<file path="config.mk">
export PLATFORM = asap7
export DESIGN_NAME = spi_flash_read_engine
export DESIGN_NICKNAME = d
export VERILOG_FILES = /design/src/rtl/spi_flash_read_engine.sv
export SDC_FILE = /design/constraint.sdc
export NUM_CORES = 1
export LEC_CHECK = 0
export BUFFER_PORTS_ARGS = -buffer_cell BUFx2_ASAP7_75t_R
export CAP_MARGIN = 20
export CORE_AREA = 1 1 13.4 13.6
export CORNER = WC
export CTS_CLUSTER_DIAMETER = 10
export DETAILED_ROUTE_END_ITERATION = 7
export DIE_AREA = 0 0 14.4 14.6
export PLACE_DENSITY = 0.82
export RECOVER_POWER = 50
export SYNTH_ARGS = -nofsm -noshare
export SYNTH_HDL_FRONTEND = slang
export SYNTH_SLANG_ARGS = --single-unit
</file>
<file path="constraint.sdc">
# times in ps, capacitances in fF
create_clock -name clk -period 420 [get_ports clk]
set_clock_uncertainty 15 [all_clocks]
set_input_delay 84 -clock clk [delete_from_list [all_inputs] [get_ports clk]]
set_output_delay 84 -clock clk [all_outputs]
set_load 10 [all_outputs]
</file>
<file path="src/rtl/spi_flash_read_engine.sv">
// SPI flash single-word READ (0x03) engine, SPI mode 0.
// Shifts out opcode+address, captures a 32-bit word and returns it with a one-cycle read_done strobe.
module spi_flash_read_engine #(
  parameter int unsigned CLK_DIV  = 2,
  parameter logic [7:0]  CMD_READ = 8'h03,
  parameter int unsigned T_DESEL  = 4
) (
  input  logic        clk,
  input  logic        rst_n,
  input  logic        read_valid,
  input  logic [23:0] paddr_valid,
  output logic [31:0] prdata_valid,
  output logic        read_done,
  output logic        busy,
  output logic        spi_cs_n,
  output logic        spi_sclk,
  output logic        spi_mosi,
  input  logic        spi_miso
);

  localparam int unsigned HC_W   = 8;
  localparam int unsigned BC_W   = 7;
  localparam int unsigned WORD_W = 32;
  localparam int unsigned N_BITS = 64;

  localparam logic [HC_W-1:0] HALF_RELOAD  = HC_W'(CLK_DIV - 1);
  localparam logic [HC_W-1:0] DESEL_RELOAD = HC_W'(T_DESEL - 1);
  localparam logic [BC_W-1:0] LAST_BIT     = BC_W'(N_BITS - 1);

  typedef enum logic [2:0] {
    IDLE  = 3'd0,
    SETUP = 3'd1,
    SHIFT = 3'd2,
    HOLD  = 3'd3,
    DESEL = 3'd4
  } state_t;

  state_t              state, state_nxt;
  logic [HC_W-1:0]     half_cnt, half_cnt_nxt;
  logic [BC_W-1:0]     bit_cnt, bit_cnt_nxt;
  logic [WORD_W-1:0]   tx_shift, tx_shift_nxt;
  logic [WORD_W-1:0]   rx_shift, rx_shift_nxt;
  logic [WORD_W-1:0]   prdata_nxt;
  logic                cs_n_nxt, sclk_nxt, mosi_nxt, done_nxt, busy_nxt;
  logic                phase_end;

  // half_cnt counts remaining cycles of the current phase; zero marks its last cycle
  assign phase_end = (half_cnt == '0);

  // State and registered outputs
  always_ff @(posedge clk or negedge rst_n) begin
    if (!rst_n) begin
      state        <= IDLE;
      half_cnt     <= '0;
      bit_cnt      <= '0;
      tx_shift     <= '0;
      rx_shift     <= '0;
      prdata_valid <= '0;
      read_done    <= 1'b0;
      busy         <= 1'b0;
      spi_cs_n     <= 1'b1;
      spi_sclk     <= 1'b0;
      spi_mosi     <= 1'b0;
    end else begin
      state        <= state_nxt;
      half_cnt     <= half_cnt_nxt;
      bit_cnt      <= bit_cnt_nxt;
      tx_shift     <= tx_shift_nxt;
      rx_shift     <= rx_shift_nxt;
      prdata_valid <= prdata_nxt;
      read_done    <= done_nxt;
      busy         <= busy_nxt;
      spi_cs_n     <= cs_n_nxt;
      spi_sclk     <= sclk_nxt;
      spi_mosi     <= mosi_nxt;
    end
  end

  // Next-state decode
  always_comb begin
    state_nxt = state;
    case (state)
      IDLE:    if (read_valid) state_nxt = SETUP;
      SETUP:   if (phase_end) state_nxt = SHIFT;
      SHIFT:   if (phase_end && spi_sclk && (bit_cnt == LAST_BIT)) state_nxt = HOLD;
      HOLD:    if (phase_end) state_nxt = DESEL;
      DESEL:   if (phase_end) state_nxt = IDLE;
      default: state_nxt = IDLE;
    endcase
  end

  // Datapath and output next values
  always_comb begin
    half_cnt_nxt = half_cnt;
    bit_cnt_nxt  = bit_cnt;
    tx_shift_nxt = tx_shift;
    rx_shift_nxt = rx_shift;
    prdata_nxt   = prdata_valid;
    cs_n_nxt     = spi_cs_n;
    sclk_nxt     = spi_sclk;
    mosi_nxt     = spi_mosi;
    done_nxt     = 1'b0;
    busy_nxt     = (state_nxt != IDLE);
    case (state)
      IDLE: begin
        if (read_valid) begin
          tx_shift_nxt = {CMD_READ, paddr_valid};
          rx_shift_nxt = '0;
          half_cnt_nxt = HALF_RELOAD;
          bit_cnt_nxt  = '0;
          cs_n_nxt     = 1'b0;
          sclk_nxt     = 1'b0;
          mosi_nxt     = CMD_READ[7];
        end
      end
      SETUP: begin
        half_cnt_nxt = phase_end ? HALF_RELOAD : half_cnt - HC_W'(1);
      end
      SHIFT: begin
        if (phase_end) begin
          half_cnt_nxt = HALF_RELOAD;
          if (!spi_sclk) begin
            sclk_nxt     = 1'b1;
            rx_shift_nxt = {rx_shift[WORD_W-2:0], spi_miso};
          end else begin
            // tx_shift drains to zero after 32 shifts, so MOSI idles low for the data phase
            sclk_nxt     = 1'b0;
            tx_shift_nxt = {tx_shift[WORD_W-2:0], 1'b0};
            mosi_nxt     = tx_shift[WORD_W-2];
            bit_cnt_nxt  = (bit_cnt == LAST_BIT) ? '0 : bit_cnt + BC_W'(1);
          end
        end else begin
          half_cnt_nxt = half_cnt - HC_W'(1);
        end
      end
      HOLD: begin
        if (phase_end) begin
          half_cnt_nxt = DESEL_RELOAD;
          cs_n_nxt     = 1'b1;
          prdata_nxt   = rx_shift;
          done_nxt     = 1'b1;
        end else begin
          half_cnt_nxt = half_cnt - HC_W'(1);
        end
      end
      DESEL: begin
        if (!phase_end) half_cnt_nxt = half_cnt - HC_W'(1);
      end
      default: ;
    endcase
  end

endmodule

</file>
---- Word-level counts from Yosys, hierarchy flattened ----
Cells that the tools add are included.
cells by class
  add/sub/neg operators ................... 2
  eq/ne operators ......................... 11
  muxes and demuxes ....................... 35
  reduce and logical (&&, ||, !) cells .... 15
operators with widths
  operator               number
  $mux W32               3
  $mux W31               3
  $pmux W32 S2           1
  $pmux W31 S2           1
  $mux W8                4
  $pmux W8 S4            1
  $mux W7                4
  $mux W3                5
  $pmux W3 S5            1
  $pmux W7 S2            1
  $ne A2 B2 Y1 const B   6
  $reduce_and A3 Y1      3
  $logic_not A8 Y1       1
  $mux W1                8
  $reduce_and A4 Y1      2
  $sub A8 B1 Y8 const B  1
  $add A7 B1 Y7 const B  1
  $eq A7 B6 Y1 const B   1
  $eq A3 B2 Y1 const B   2
  $pmux W1 S2            3
  $reduce_bool A2 Y1     2
  $reduce_bool A4 Y1     1
  $eq A3 B1 Y1 const B   1
  $eq A3 B3 Y1 const B   1
  other kinds (5)        6
word-level totals
  bits in registers ....................... 118
  input bits .............................. 28
  output and inout bits ................... 37
  word-level logic and storage cells ...... 74

---- Longest topological paths before layout ----
Gate-level depths: netlist (run 1).
  depth in word-level cells ............... 6
  mapped depth ............................ 8
  gate-level depth less buffers ........... 6

---- Worst setup path before layout (run 1) ----
No wires, ideal clock.
  path type ............................... register -> register
  start point ............................. register state[0]
  end point ............................... register rx_shift[10]
  setup time .............................. 41.3 ps
  data arrival time ....................... 383.8 ps
  data required time ...................... 363.7 ps
  setup slack ............................. -20.1 ps
  cell stages (with the launch flop) ...... 8
  path buffers ............................ 2
  period minus slack after synthesis ...... 440.1 ps
  path through ............................ DFFASRHQNx1 > NAND2x2 > NOR2x1 > AO21x2 > OA21x2 > BUFx3 > BUFx6f > OAI22x1
between the ends
  longest elaborated chain between the ends .. 3
  elaborated cells on any way between the ends .. 8
  those cells by class .................... 4 x eq/ne; 1 x mux; 3 x reduce/logical
RTL lines
  element                                                              line  text
  start: declaration                                                   38    state_t state, state_nxt;
  start signal: assignment                                             65    state <= state_nxt;
  $eq A3 B2 Y1 / $logic_not A3 Y1 (equally long branches)              104   case (state)
  $ne A2 B2 Y1 (no line) / $reduce_bool A2 Y1 (equally long branches)  n/a
  $reduce_and A4 Y1 (no line)                                          n/a
  end signal: assignment                                               69    rx_shift <= rx_shift_nxt;
  end: declaration                                                     42    logic [WORD_W-1:0] rx_shift, rx_shift_nxt;
Several ways; a longest one is shown, not always the timed one.
A chain may end at the register's enable or synchronous reset.

---- Worst setup path in the final report (run 1) ----
  start point ............................. register half_cnt[7]
  end point ............................... register tx_shift[16]
between the ends
  longest elaborated chain between the ends .. 3
RTL lines
  element                      line  text
  start: declaration           39    logic [HC_W-1:0] half_cnt, half_cnt_nxt;
  start signal: assignment     66    half_cnt <= half_cnt_nxt;
  $logic_not A8 Y1             48    assign phase_end = (half_cnt == '0);
  $ne A2 B2 Y1 (no line)       n/a
  $reduce_and A4 Y1 (no line)  n/a
  end signal: assignment       68    tx_shift <= tx_shift_nxt;
  end: declaration             41    logic [WORD_W-1:0] tx_shift, tx_shift_nxt;
No other way between the ends.

==> key figures, run 1 <==
Clock tree
  • Max Root-Sink Buffers: 2
  • Worst-skew pair later-pin latency: 121 ps
  • CTS HTree Levels: 4
  • CTS Sinks: 118
  • Clock slew at reported path FFs: 20 ps
  • Root Driver: BUFx4
  • TritonCTS clock tree: built
  • Total CTS buffers: 17

Timing
  • Setup TNS: 0 ps
  • Final Max Slew Viols: 0
  • Final Hold Viols: 0
  • RSZ-0062 raised after global routing: yes
  • Final hold slack: 9.79 ps
  • Worst-margin pin slew: 296 ps
  • Setup ws final: 4.10 ps
  • Period utilization: 0.990
  • Highest clock rate: 2400 MHz
  • Final Setup Violations: 0
  • Final Critical Period: 416 ps
  • Worst slew margin: 0.0743

Worst setup path
  • Crit start category: flop
  • Required @ worst endpoint: 491 ps
  • CP max stage delay: 90 ps
  • Setup CP Type: flop to flop
  • Worst R2R Setup Slack: 4 ps
  • CP Cell Sequence: AND5x2 > AND2x4 > AO21x2 > NAND2x1 > BUFx3 > BUFx6f > AOI21x1
  • Slowest CP cell: DFFASRHQNx1
  • CP arrival: 487 ps
  • Crit path capture type: flop
  • Worst r2r path cells: 7
  • WP buf/inv: 2
  • Worst r2r src: half_cnt[7]$_DFFE_PN0P_
  • Crit path max fanout: 7
  • Crit path max-delay family: simple AND/OR/NAND/NOR gates
  • Worst reg2reg endpoint: tx_shift[16]$_DFFE_PN0P_

Synth
  • Asr flop ratio synth: 1.00
  • Distinct cells, synth: 33
  • Post-synthesis cell count: 497
  • Post-Syn Area: 81.6 um^2
  • Top-area cell type share of the netlist area: 0.548
  • Synth top cells by count: 118 x DFFASRHQNx1, 59 x NAND2x1, 53 x INVx1
  • Synthesized area per cell: 0.164 um^2
  • Leading area contributor after synthesis: DFFASRHQNx1
  • Most common cell in the synthesized netlist: DFFASRHQNx1
  • Synthesis Warnings: 1
  • Synth top area cells: DFFASRHQNx1 55%, OAI22x1 7.0%, NAND2x1 6.3%
  • Sequential-to-total area share from yosys stat: 0.548
  • Number of synthesized register bits: 118
  • Synth Flop Type: DFFASRHQNx1

Detailed routing
  • Initial DRC count: 90
  • M2 WL: 494 um
  • M3 routed WL: 725 um
  • M4 wire len: 162 um
  • Final WL: 1430 um
  • Antenna viol nets, final: 0
  • Drt pass-1 iters: 4
  • Routed WL per cell: 1.73 um
  • Top routing layer used: M5
  • Vias per inst: 6.61
  • Vias: 5447
  • DRC Markers: 0

Pwr
  • Total power: 1.22 mW
  • Pwr Density: 12000 mW/mm^2
  • Leakage: 1000 nW
  • Peak VDD IR: 0.00343 V

Floorplanning
  • Die width: 14.4 um
  • Die area: 210 um^2
  • Rows: 46
  • DIE HEIGHT: 14.6 um
  • Number of I/O pins: 65
  • Initial Util: 0.532
  • Core Region: 154 um^2

Place
  • Hpwl dp: 1030 um
  • PortBufs: 64
  • Gpl congestion: 0.564
  • Pre-CTS WS: 3.66 ps

Global route
  • GRT Total Usage: 0.0875
  • Vias in the first global route: 5175
  • First-pass GRT wire length: 2410 um
  • Largest net degree at the start of global routing: 42
  • Grt total ovfl: 0

Run
  • Maximum Capacitance Violations: 0

Finish
  • Post-layout util: 0.658
  • Diodes inserted: 0
  • Layout cell share with drive strength beyond 1: 0.309
  • Nets: 750
  • Filler cells: 690
  • Layout area overhead: 23.8%

Min path
  • Hold path cells: 3
  • WHS Endpoint: tx_shift[0]$_DFFE_PN0P_
  • Hold path startpoint: paddr_valid[0]
  • Hold/Removal Path Class: input port to flop

Outcome
  • Run status: completed
-- worst register-to-register path, stage delays in order, from the launching register on --
cell         delay, ps
DFFASRHQNx1         90
AND5x2              68
AND2x4              37
AO21x2              49
NAND2x1             23
BUFx3               40
BUFx6f              36
AOI21x1             20
-- report_power, final --
group	internal (mW)	switching [mW]	total [mW]
Clock	0.179	0.0966	0.275
Sequential	0.324	0.0430	0.368
Combinational	0.217	0.356	0.573
-- what timing repair did --
| action | in CTS | in global routing |
|---|---|---|
| hold endpoints to repair | 44 | 0 |
| setup buffers | 0 | 3 |
| pin swaps | 1 | 1 |
| hold buffers | 7 | 0 |
| setup endpoints to repair | 6 | 63 |
-- state kept, by name, indices dropped and copies added, names as in the netlist --
| signal | count |
|---|---|
| prdata_valid | 32 |
| spi_sclk | 1 |
| state | 3 |
| bit_cnt | 7 |
| spi_mosi | 1 |
| read_done | 1 |
| rx_shift | 32 |
| half_cnt | 8 |
| tx_shift | 31 |
| spi_cs_n | 1 |
| busy | 1 |
-- cell families (layout without fill, tap and decap cells) --
family | count (synthesis) | count (layout) | share of synthesized area
compound gates | 140 | 140 | 0.203
buf+inv | 97 | 215 | 0.0868
flops | 118 | 118 | 0.548
other cells | 1 | 118 | 0.000536
simple gates | 141 | 141 | 0.162
-- layout make-up --
class | instances | area [um^2] | share of cell area
flip-flops and latches | 118 | 44.7 | 0.442
multi-input cells | 281 | 29.9 | 0.296
repair buffers | 131 | 11.3 | 0.111
tie cells | 118 | 5.16 | 0.0510
clock buffers | 27 | 4.74 | 0.0469
well taps | 92 | 2.68 | 0.0265
inverters | 55 | 2.48 | 0.0245
clock inverters | 2 | 0.160 | 0.00159
-- how the worst max path moves through the flow --
stage	startpoint	depth (start not counted)	to
3_5_place_dp	half_cnt[6]$_DFFE_PN0P_	7	tx_shift[14]$_DFFE_PN0P_
6_report	half_cnt[7]$_DFFE_PN0P_	7	tx_shift[16]$_DFFE_PN0P_
4_1_cts	half_cnt[6]$_DFFE_PN0P_	7	tx_shift[23]$_DFFE_PN0P_
5_1_grt	half_cnt[6]$_DFFE_PN0P_	7	tx_shift[16]$_DFFE_PN0P_
3_3_place_gp	half_cnt[7]$_DFFE_PN0P_	7	tx_shift[12]$_DFFE_PN0P_
2_1_floorplan	state[0]$_DFF_PN0_	7	rx_shift[10]$_DFFE_PN0P_
-- routing by layer --
layer | vias up | track usage
M1 | 2029 | -
M2 | 3007 | 0.194
M3 | 368 | 0.177
M4 | 43 | 0.0310
M5 | 0 | 0.0269
M6 | 0 | 0
M7 | - | 0
-- cell usage in the layout, fill, tap and decap left out, types with 2 or more instances in the layout --
master	synthesis	layout
DFFASRHQNx1	118	118
TIEHIx1	1	118
BUFx2	16	107
NAND2x1	59	59
INVx1	53	52
OA21x2	43	43
OAI22x1	39	39
AOI21x1	27	27
AND4x1	24	24
OR3x1	25	24
BUFx10	0	17
BUFx6f	12	16
AO21x1	12	11
BUFx3	7	9
AND3x1	8	7
NOR2x1	8	7
OAI21x1	6	6
AO32x1	5	5
AND2x2	5	5
BUFx8	0	5
INVx3	1	3
OR4x1	3	3
OA211x2	3	3
AND2x4	2	2
OR2x2	2	2
AO21x2	1	2
AO221x1	2	2
OR5x1	2	2
AOI22x1	2	2
BUFx12f	2	2
-- metrics by stage --
step                std cells  instance area [um^2]
finish                    824                   101
global placement          785                  95.2
CTS                       821                   101
floorplan                 614                  87.6
global route              824                   101
detailed placement        785                  95.2
No activity file was read; power rests on OpenSTA's default activity.
==> inputs of run 2 (changes only) <==
==> config.mk (replaced) <==
export PLATFORM = asap7
export DESIGN_NAME = spi_flash_read_engine
export DESIGN_NICKNAME = d
export VERILOG_FILES = /design/src/rtl/spi_flash_read_engine.sv
export SDC_FILE = /design/constraint.sdc
export NUM_CORES = 1
export LEC_CHECK = 0
export CAP_MARGIN = 20
export CORE_AREA = 1 1 13.1 13.3
export CORNER = WC
export CTS_CLUSTER_DIAMETER = 10
export DETAILED_ROUTE_END_ITERATION = 7
export DIE_AREA = 0 0 14.1 14.3
export DONT_BUFFER_PORTS = 1
export PLACE_DENSITY = 0.81
export RECOVER_POWER = 50
export REMOVE_ABC_BUFFERS = 1
export SYNTH_ARGS = -nofsm -noshare
export SYNTH_HDL_FRONTEND = slang
export SYNTH_SLANG_ARGS = --single-unit
==> key figures, run 2 (same netlist as run 1, synthesis figures left out) <==
Timing
  • Worst slew margin: -0.732 (-0.806)
  • Setup TNS: 0 ps (unchanged)
  • Final hold slack: 6.31 ps (-3.48 ps)
  • RSZ-0062 raised after global routing: yes
  • Final Setup Violations: 0 (unchanged)
  • Final Max Slew Viols: 119 (+119)
  • Worst-margin pin slew: 554 ps (+258 ps)
  • Period utilization: 0.988 (-0.00182)
  • Final Critical Period: 415 ps (-0.764 ps)
  • Final Hold Viols: 0 (unchanged)
  • Highest clock rate: 2410 MHz (+0.18%)

Finish
  • Filler cells: 698 (+1.2%)
  • Most frequent cells in the layout: 118 x DFFASRHQNx1, 118 x TIEHIx1, 59 x NAND2x1, 58 x BUFx2, 52 x INVx1
  • Nets: 699 (-6.8%)
  • Top flop regs: prdata_valid x32, rx_shift x32, tx_shift x31
  • Final Cell Area: 96.8 um^2 (-4.3%)
  • Post-layout util: 0.661 (+0.00294)
  • Layout area overhead: 18.5%
  • Diodes inserted: 0 (unchanged)
  • Layout cell share with drive strength beyond 1: 0.254 (-0.0547)
  • Multi-input logic area: 29.8 um^2 (-0.24%)
  • Seq. cell area: 44.7 um^2 (unchanged)

Outcome
  • Run status: complete, but fails checks
  • Failing checks: max-capacitance violations, max-slew violations

Worst setup path
  • CP Cell Sequence: AND5x2 > AND2x4 > AND4x2 > BUFx6f > OA21x2
  • Crit path capture type: flop
  • Crit start category: flop
  • CP max stage delay: 91 ps (about the same)
  • Required @ worst endpoint: 493 ps (+3 ps)
  • WP buf/inv: 1 (-1)
  • Crit path max fanout: 17 (+10)
  • Crit path max-delay family: simple AND/OR/NAND/NOR gates
  • Setup CP Type: flop to flop
  • Slowest CP cell: DFFASRHQNx1
  • CP arrival: 488 ps (+2 ps)

Clock tree
  • Total CTS buffers: 17 (unchanged)
  • Worst-skew pair later-pin latency: 124 ps (+3 ps)
  • Clock slew at reported path FFs: 20 ps (about the same)
  • TritonCTS clock tree: built
  • Root Driver: BUFx4
  • CTS HTree Levels: 4 (unchanged)
  • Max Root-Sink Buffers: 2 (unchanged)
  • CTS Sinks: 118 (unchanged)

Place
  • Gpl congestion: 0.575 (+2.0%)
  • Hpwl dp: 1000 um (-2.9%)
  • Placed inst area: 89.2 um^2 (-6.3%)
  • PortBufs: 0 (-100%)

Pwr
  • Total power: 1.17 mW (-3.9%)
  • Pwr Density: 12100 mW/mm^2 (+0.41%)
  • Peak VDD IR: 0.00346 V (+0.80%)
  • Leakage: 919 nW (-8.2%)

Global route
  • First-pass GRT wire length: 2410 um (-0.17%)
  • GRT Total Usage: 0.0915 (+0.00401)
  • Vias in the first global route: 4984 (-3.7%)
  • Grt total ovfl: 0 (unchanged)
  • Largest net degree at the start of global routing: 119 (+180%)

Run
  • Maximum Capacitance Violations: 1 (+1)

Floorplanning
  • Die area: 202 um^2 (-4.1%)
  • Core Region: 146 um^2 (-4.7%)
  • Number of I/O pins: 65 (unchanged)
  • DIE HEIGHT: 14.3 um (-2.1%)
  • Die width: 14.1 um (-2.1%)
  • Rows: 45 (-2.2%)
  • Initial Util: 0.558 (+0.0264)

Detailed routing
  • Vias: 5352 (-1.7%)
  • Drt pass-1 iters: 4 (unchanged)
  • DRC Markers: 0 (unchanged)
  • Vias per inst: 6.94 (+5.0%)
  • Antenna viol nets, final: 0 (unchanged)
  • Final WL: 1470 um (+2.9%)
  • Routed WL per cell: 1.90 um (+10%)
  • Initial DRC count: 239 (+170%)

Min path
  • Hold/Removal Path Class: input port to flop
[run 2: cell count changes in the layout (fill, tap and decap cells not counted), sizes merged]
cell | previous run | this run
BUF | 158 | 107
[run 2: area by class of cell]
type,instances,area share
Clock buffer,27,0.0490
Multi-Input combinational cell,281,0.308
Clock inverter,2,0.00166
Inverter,55,0.0255
Tie cell,118,0.0533
Sequential cell,118,0.462
Timing Repair Buffer,80,0.0729
Tap cell,90,0.0271
[run 2: where the power goes]
| group | internal (mW) | switching (mW) | total [mW] |
|---|---|---|---|
| combinational | 0.178 | 0.345 | 0.524 |
| clock | 0.179 | 0.0978 | 0.277 |
| sequential | 0.325 | 0.0428 | 0.368 |
[run 2: worst register-to-register path, stage delays in order (launching register included)]
cell and delay (ps):
DFFASRHQNx1 91, AND5x2 68, AND2x4 37, AND4x2 73, BUFx6f 50, OA21x2 46
[run 2: final timing paths]
path                                          start                           end  slack, ps  depth (start not counted)
min in group asynchronous                     rst_n  prdata_valid[13]$_DFFE_PN0P_         78                          2
min                                  paddr_valid[0]       tx_shift[0]$_DFFE_PN0P_          6                          3
max in group asynchronous                     rst_n          spi_cs_n$_DFFE_PN1P_        113                          2
max                         half_cnt[6]$_DFFE_PN0P_  prdata_valid[22]$_DFFE_PN0P_          5                          5
min reg2reg                tx_shift[26]$_DFFE_PN0P_      tx_shift[27]$_DFFE_PN0P_         67                          1
max reg2reg                 half_cnt[6]$_DFFE_PN0P_  prdata_valid[22]$_DFFE_PN0P_          5                          5
[run 2: metrics by stage]
stage / cells / setup WS, ps
global route: 771 / -1.75
finish: 771 / 4.87
floorplan: 572 / -310
detailed placement: 710 / 7.01
global placement: 710 / 13.3
CTS: 768 / 3.01
[run 2: timing repair]
item | in CTS | in global routing
hold buffers | 29 | 2
endpoints found under the hold margin | 142 | 2
cloned | 0 | 0
setup endpoints to repair | 1 | 21
setup buffers | 0 | 1
[run 2: routing by layer]
layer,vias to the layer above,wire (um),track usage
M7,-,0,0
M6,0,0,0
M5,0,60,0.0360
M4,71,133,0.0290
M3,330,766,0.179
M2,3024,505,0.207
M1,1927,-,-
==> inputs of run 3 (changes only) <==
--- a/config.mk
+++ b/config.mk
@@ -12,7 +12,7 @@
 export DETAILED_ROUTE_END_ITERATION = 7
 export DIE_AREA = 0 0 14.1 14.3
 export DONT_BUFFER_PORTS = 1
-export PLACE_DENSITY = 0.81
+export PLACE_DENSITY = 0.77
 export RECOVER_POWER = 50
 export REMOVE_ABC_BUFFERS = 1
 export SYNTH_ARGS = -nofsm -noshare
==> key figures, run 3 (same netlist as run 1, synthesis figures left out) <==
Run
  • Maximum Capacitance Violations: 0 (-1)

Clock tree
  • CTS Sinks: 118 (unchanged)
  • Root Driver: BUFx4
  • Worst-skew pair later-pin latency: 122 ps (-2 ps)
  • CTS HTree Levels: 4 (unchanged)
  • Max Root-Sink Buffers: 2 (unchanged)
  • Total CTS buffers: 17 (unchanged)
  • TritonCTS clock tree: built
  • Clock slew at reported path FFs: 20 ps (about the same)

Floorplanning
  • Die width: 14.1 um (unchanged)
  • Initial Util: 0.558 (unchanged)
  • Core Region: 146 um^2 (unchanged)
  • Number of I/O pins: 65 (unchanged)
  • DIE HEIGHT: 14.3 um (unchanged)
  • Rows: 45 (unchanged)
  • Die area: 202 um^2 (unchanged)

Global route
  • First-pass GRT wire length: 2370 um (-1.6%)
  • Grt total ovfl: 0 (unchanged)
  • Vias in the first global route: 5026 (+0.84%)
  • GRT Total Usage: 0.0899 (-0.00160)
  • Largest net degree at the start of global routing: 119 (unchanged)

Timing
  • Worst-margin pin slew: 338 ps (-217 ps)
  • Final Max Slew Viols: 54 (-55%)
  • Period utilization: 1.01 (+0.0252)
  • Highest clock rate: 2350 MHz (-2.5%)
  • RSZ-0062 raised after global routing: yes
  • Worst slew margin: -0.0550 (+0.677)
  • Setup ws final: -5.73 ps (-10.6 ps)
  • Final Critical Period: 426 ps (+10.6 ps)
  • Final Hold Viols: 0 (unchanged)
  • Final Setup Violations: 19 (+19)

Worst setup path
  • Crit path max fanout: 13 (-4)
  • Slowest CP cell: DFFASRHQNx1
  • Setup CP Type: flop to flop
  • WP buf/inv: 1 (unchanged)
  • Crit path capture type: flop
  • CP max stage delay: 98 ps (+8 ps)
  • Crit start category: flop
  • CP Cell Sequence: AND5x2 > AND2x4 > AO21x2 > OA21x2 > BUFx12f > OAI22x1
  • Required @ worst endpoint: 488 ps (-6 ps)
  • Crit path max-delay family: compound AO/OA/AOI/OAI gates
  • CP arrival: 493 ps (+5 ps)

Finish
  • Diodes inserted: 0 (unchanged)
  • Top flop regs: prdata_valid x32, rx_shift x32, tx_shift x31
  • Most frequent cells in the layout: 118 x DFFASRHQNx1, 118 x TIEHIx1, 65 x BUFx2, 59 x NAND2x1, 53 x INVx1
  • Layout cell share with drive strength beyond 1: 0.266 (+0.0118)
  • Nets: 711 (+1.7%)
  • Layout area overhead: 20.5%
  • Final std cells w/o fill: 786 (+1.9%)
  • Post-layout util: 0.672 (+0.0111)

Place
  • Gpl congestion: 0.574 (-0.24%)
  • Placed cell count: 716 (+0.85%)
  • Hpwl dp: 999 um (-0.32%)
  • Pre-CTS WS: -7.97 ps (-15.0 ps)
  • PortBufs: 0 (unchanged)

Pwr
  • Leakage: 964 nW (+4.9%)
  • Peak VDD IR: 0.00363 V (+5.1%)
  • Pwr Density: 12200 mW/mm^2 (+0.60%)

Detailed routing
  • M4 wire len: 153 um (+15%)
  • Vias: 5426 (+1.4%)
  • Antenna viol nets, final: 0 (unchanged)
  • M2 WL: 507 um (+0.40%)
  • Initial DRC count: 119 (-50%)
  • Final WL: 1460 um (-0.55%)
  • M3 routed WL: 753 um (-1.7%)
  • Drt pass-1 iters: 3 (-1)
  • Routed WL per cell: 1.86 um (-2.4%)
  • Vias per inst: 6.90 (-0.55%)
  • DRC Markers: 0 (unchanged)

Outcome
  • Run status: complete, but fails checks
  • Failing checks: max-slew violations, negative setup slack

Min path
  • Hold/Removal Path Class: input port to flop
[run 3: changes by cell type in the layout (fill, tap and decap cells not counted), sizes merged]
| cell | before | now |
|---|---|---|
| AND4 | 25 | 26 |
| INV | 57 | 59 |
| BUF | 107 | 119 |
[run 3: through the flow]
step | hold WS (ps) | instance area, um^2 | setup TNS, ps | total power, mW
2_1_floorplan | 26.2 | 82.1 | -23405 | 0.793
6_report | 2.69 | 98.4 | -57.6 | 1.20
3_3_place_gp | 42.0 | 89.6 | 0 | 0.870
3_5_place_dp | 43.4 | 89.6 | -96.9 | 0.880
5_1_grt | 0.497 | 98.4 | -668 | 1.23
4_1_cts | 0.241 | 97.3 | -3.26 | 1.19
[run 3: tightest hold or removal path: stages]
cell and delay, ps:
NAND2x1 15, AND4x1 47, AOI21x1 14
[run 3: where the power goes]
part	switching [mW]	leakage [nW]	internal, mW
combinational	0.348	601	0.184
sequential	0.0424	256	0.324
clock	0.102	106	0.193
total	0.493	964	0.701
[run 3: layer usage]
metal,vias up,global-route usage,part of all wire
M7,-,0,0
M6,0,0,0
M5,0,0.0265,0.031
M4,58,0.0365,0.10
M3,338,0.178,0.52
M2,3073,0.202,0.35
M1,1957,-,-
[run 3: final timing paths]
check	from	endpoint	slack [ps]	cells after the start
min in group asynchronous	rst_n	prdata_valid[12]$_DFFE_PN0P_	94	4
worst min-delay path	paddr_valid[23]	tx_shift[23]$_DFFE_PN0P_	3	3
max in group asynchronous	rst_n	tx_shift[13]$_DFFE_PN0P_	15	5
worst min register to register	tx_shift[28]$_DFFE_PN0P_	tx_shift[29]$_DFFE_PN0P_	66	1
worst max register to register	half_cnt[6]$_DFFE_PN0P_	rx_shift[12]$_DFFE_PN0P_	-6	6
worst max-delay path	half_cnt[6]$_DFFE_PN0P_	rx_shift[12]$_DFFE_PN0P_	-6	6
[run 3: timing repair]
| action | in CTS | in global routing |
|---|---|---|
| setup buffers | 0 | 3 |
| pin swaps | 0 | 2 |
| hold endpoints to repair | 141 | 53 |
| endpoints found under the setup margin | 45 | 75 |
| cloned | 1 | 2 |
| hold buffers | 28 | 3 |
[run 3: area by class of cell]
class                           count  area, um^2
Tie cell                          118        5.16
Clock inverter                      4       0.335
Sequential cell                   118        44.7
Clock buffer                       28        5.03
Inverter                           55        2.45
Tap cell                           90        2.62
Multi-Input combinational cell    282        29.9
Timing Repair Buffer               91        8.14
Fill cell                         659        47.9
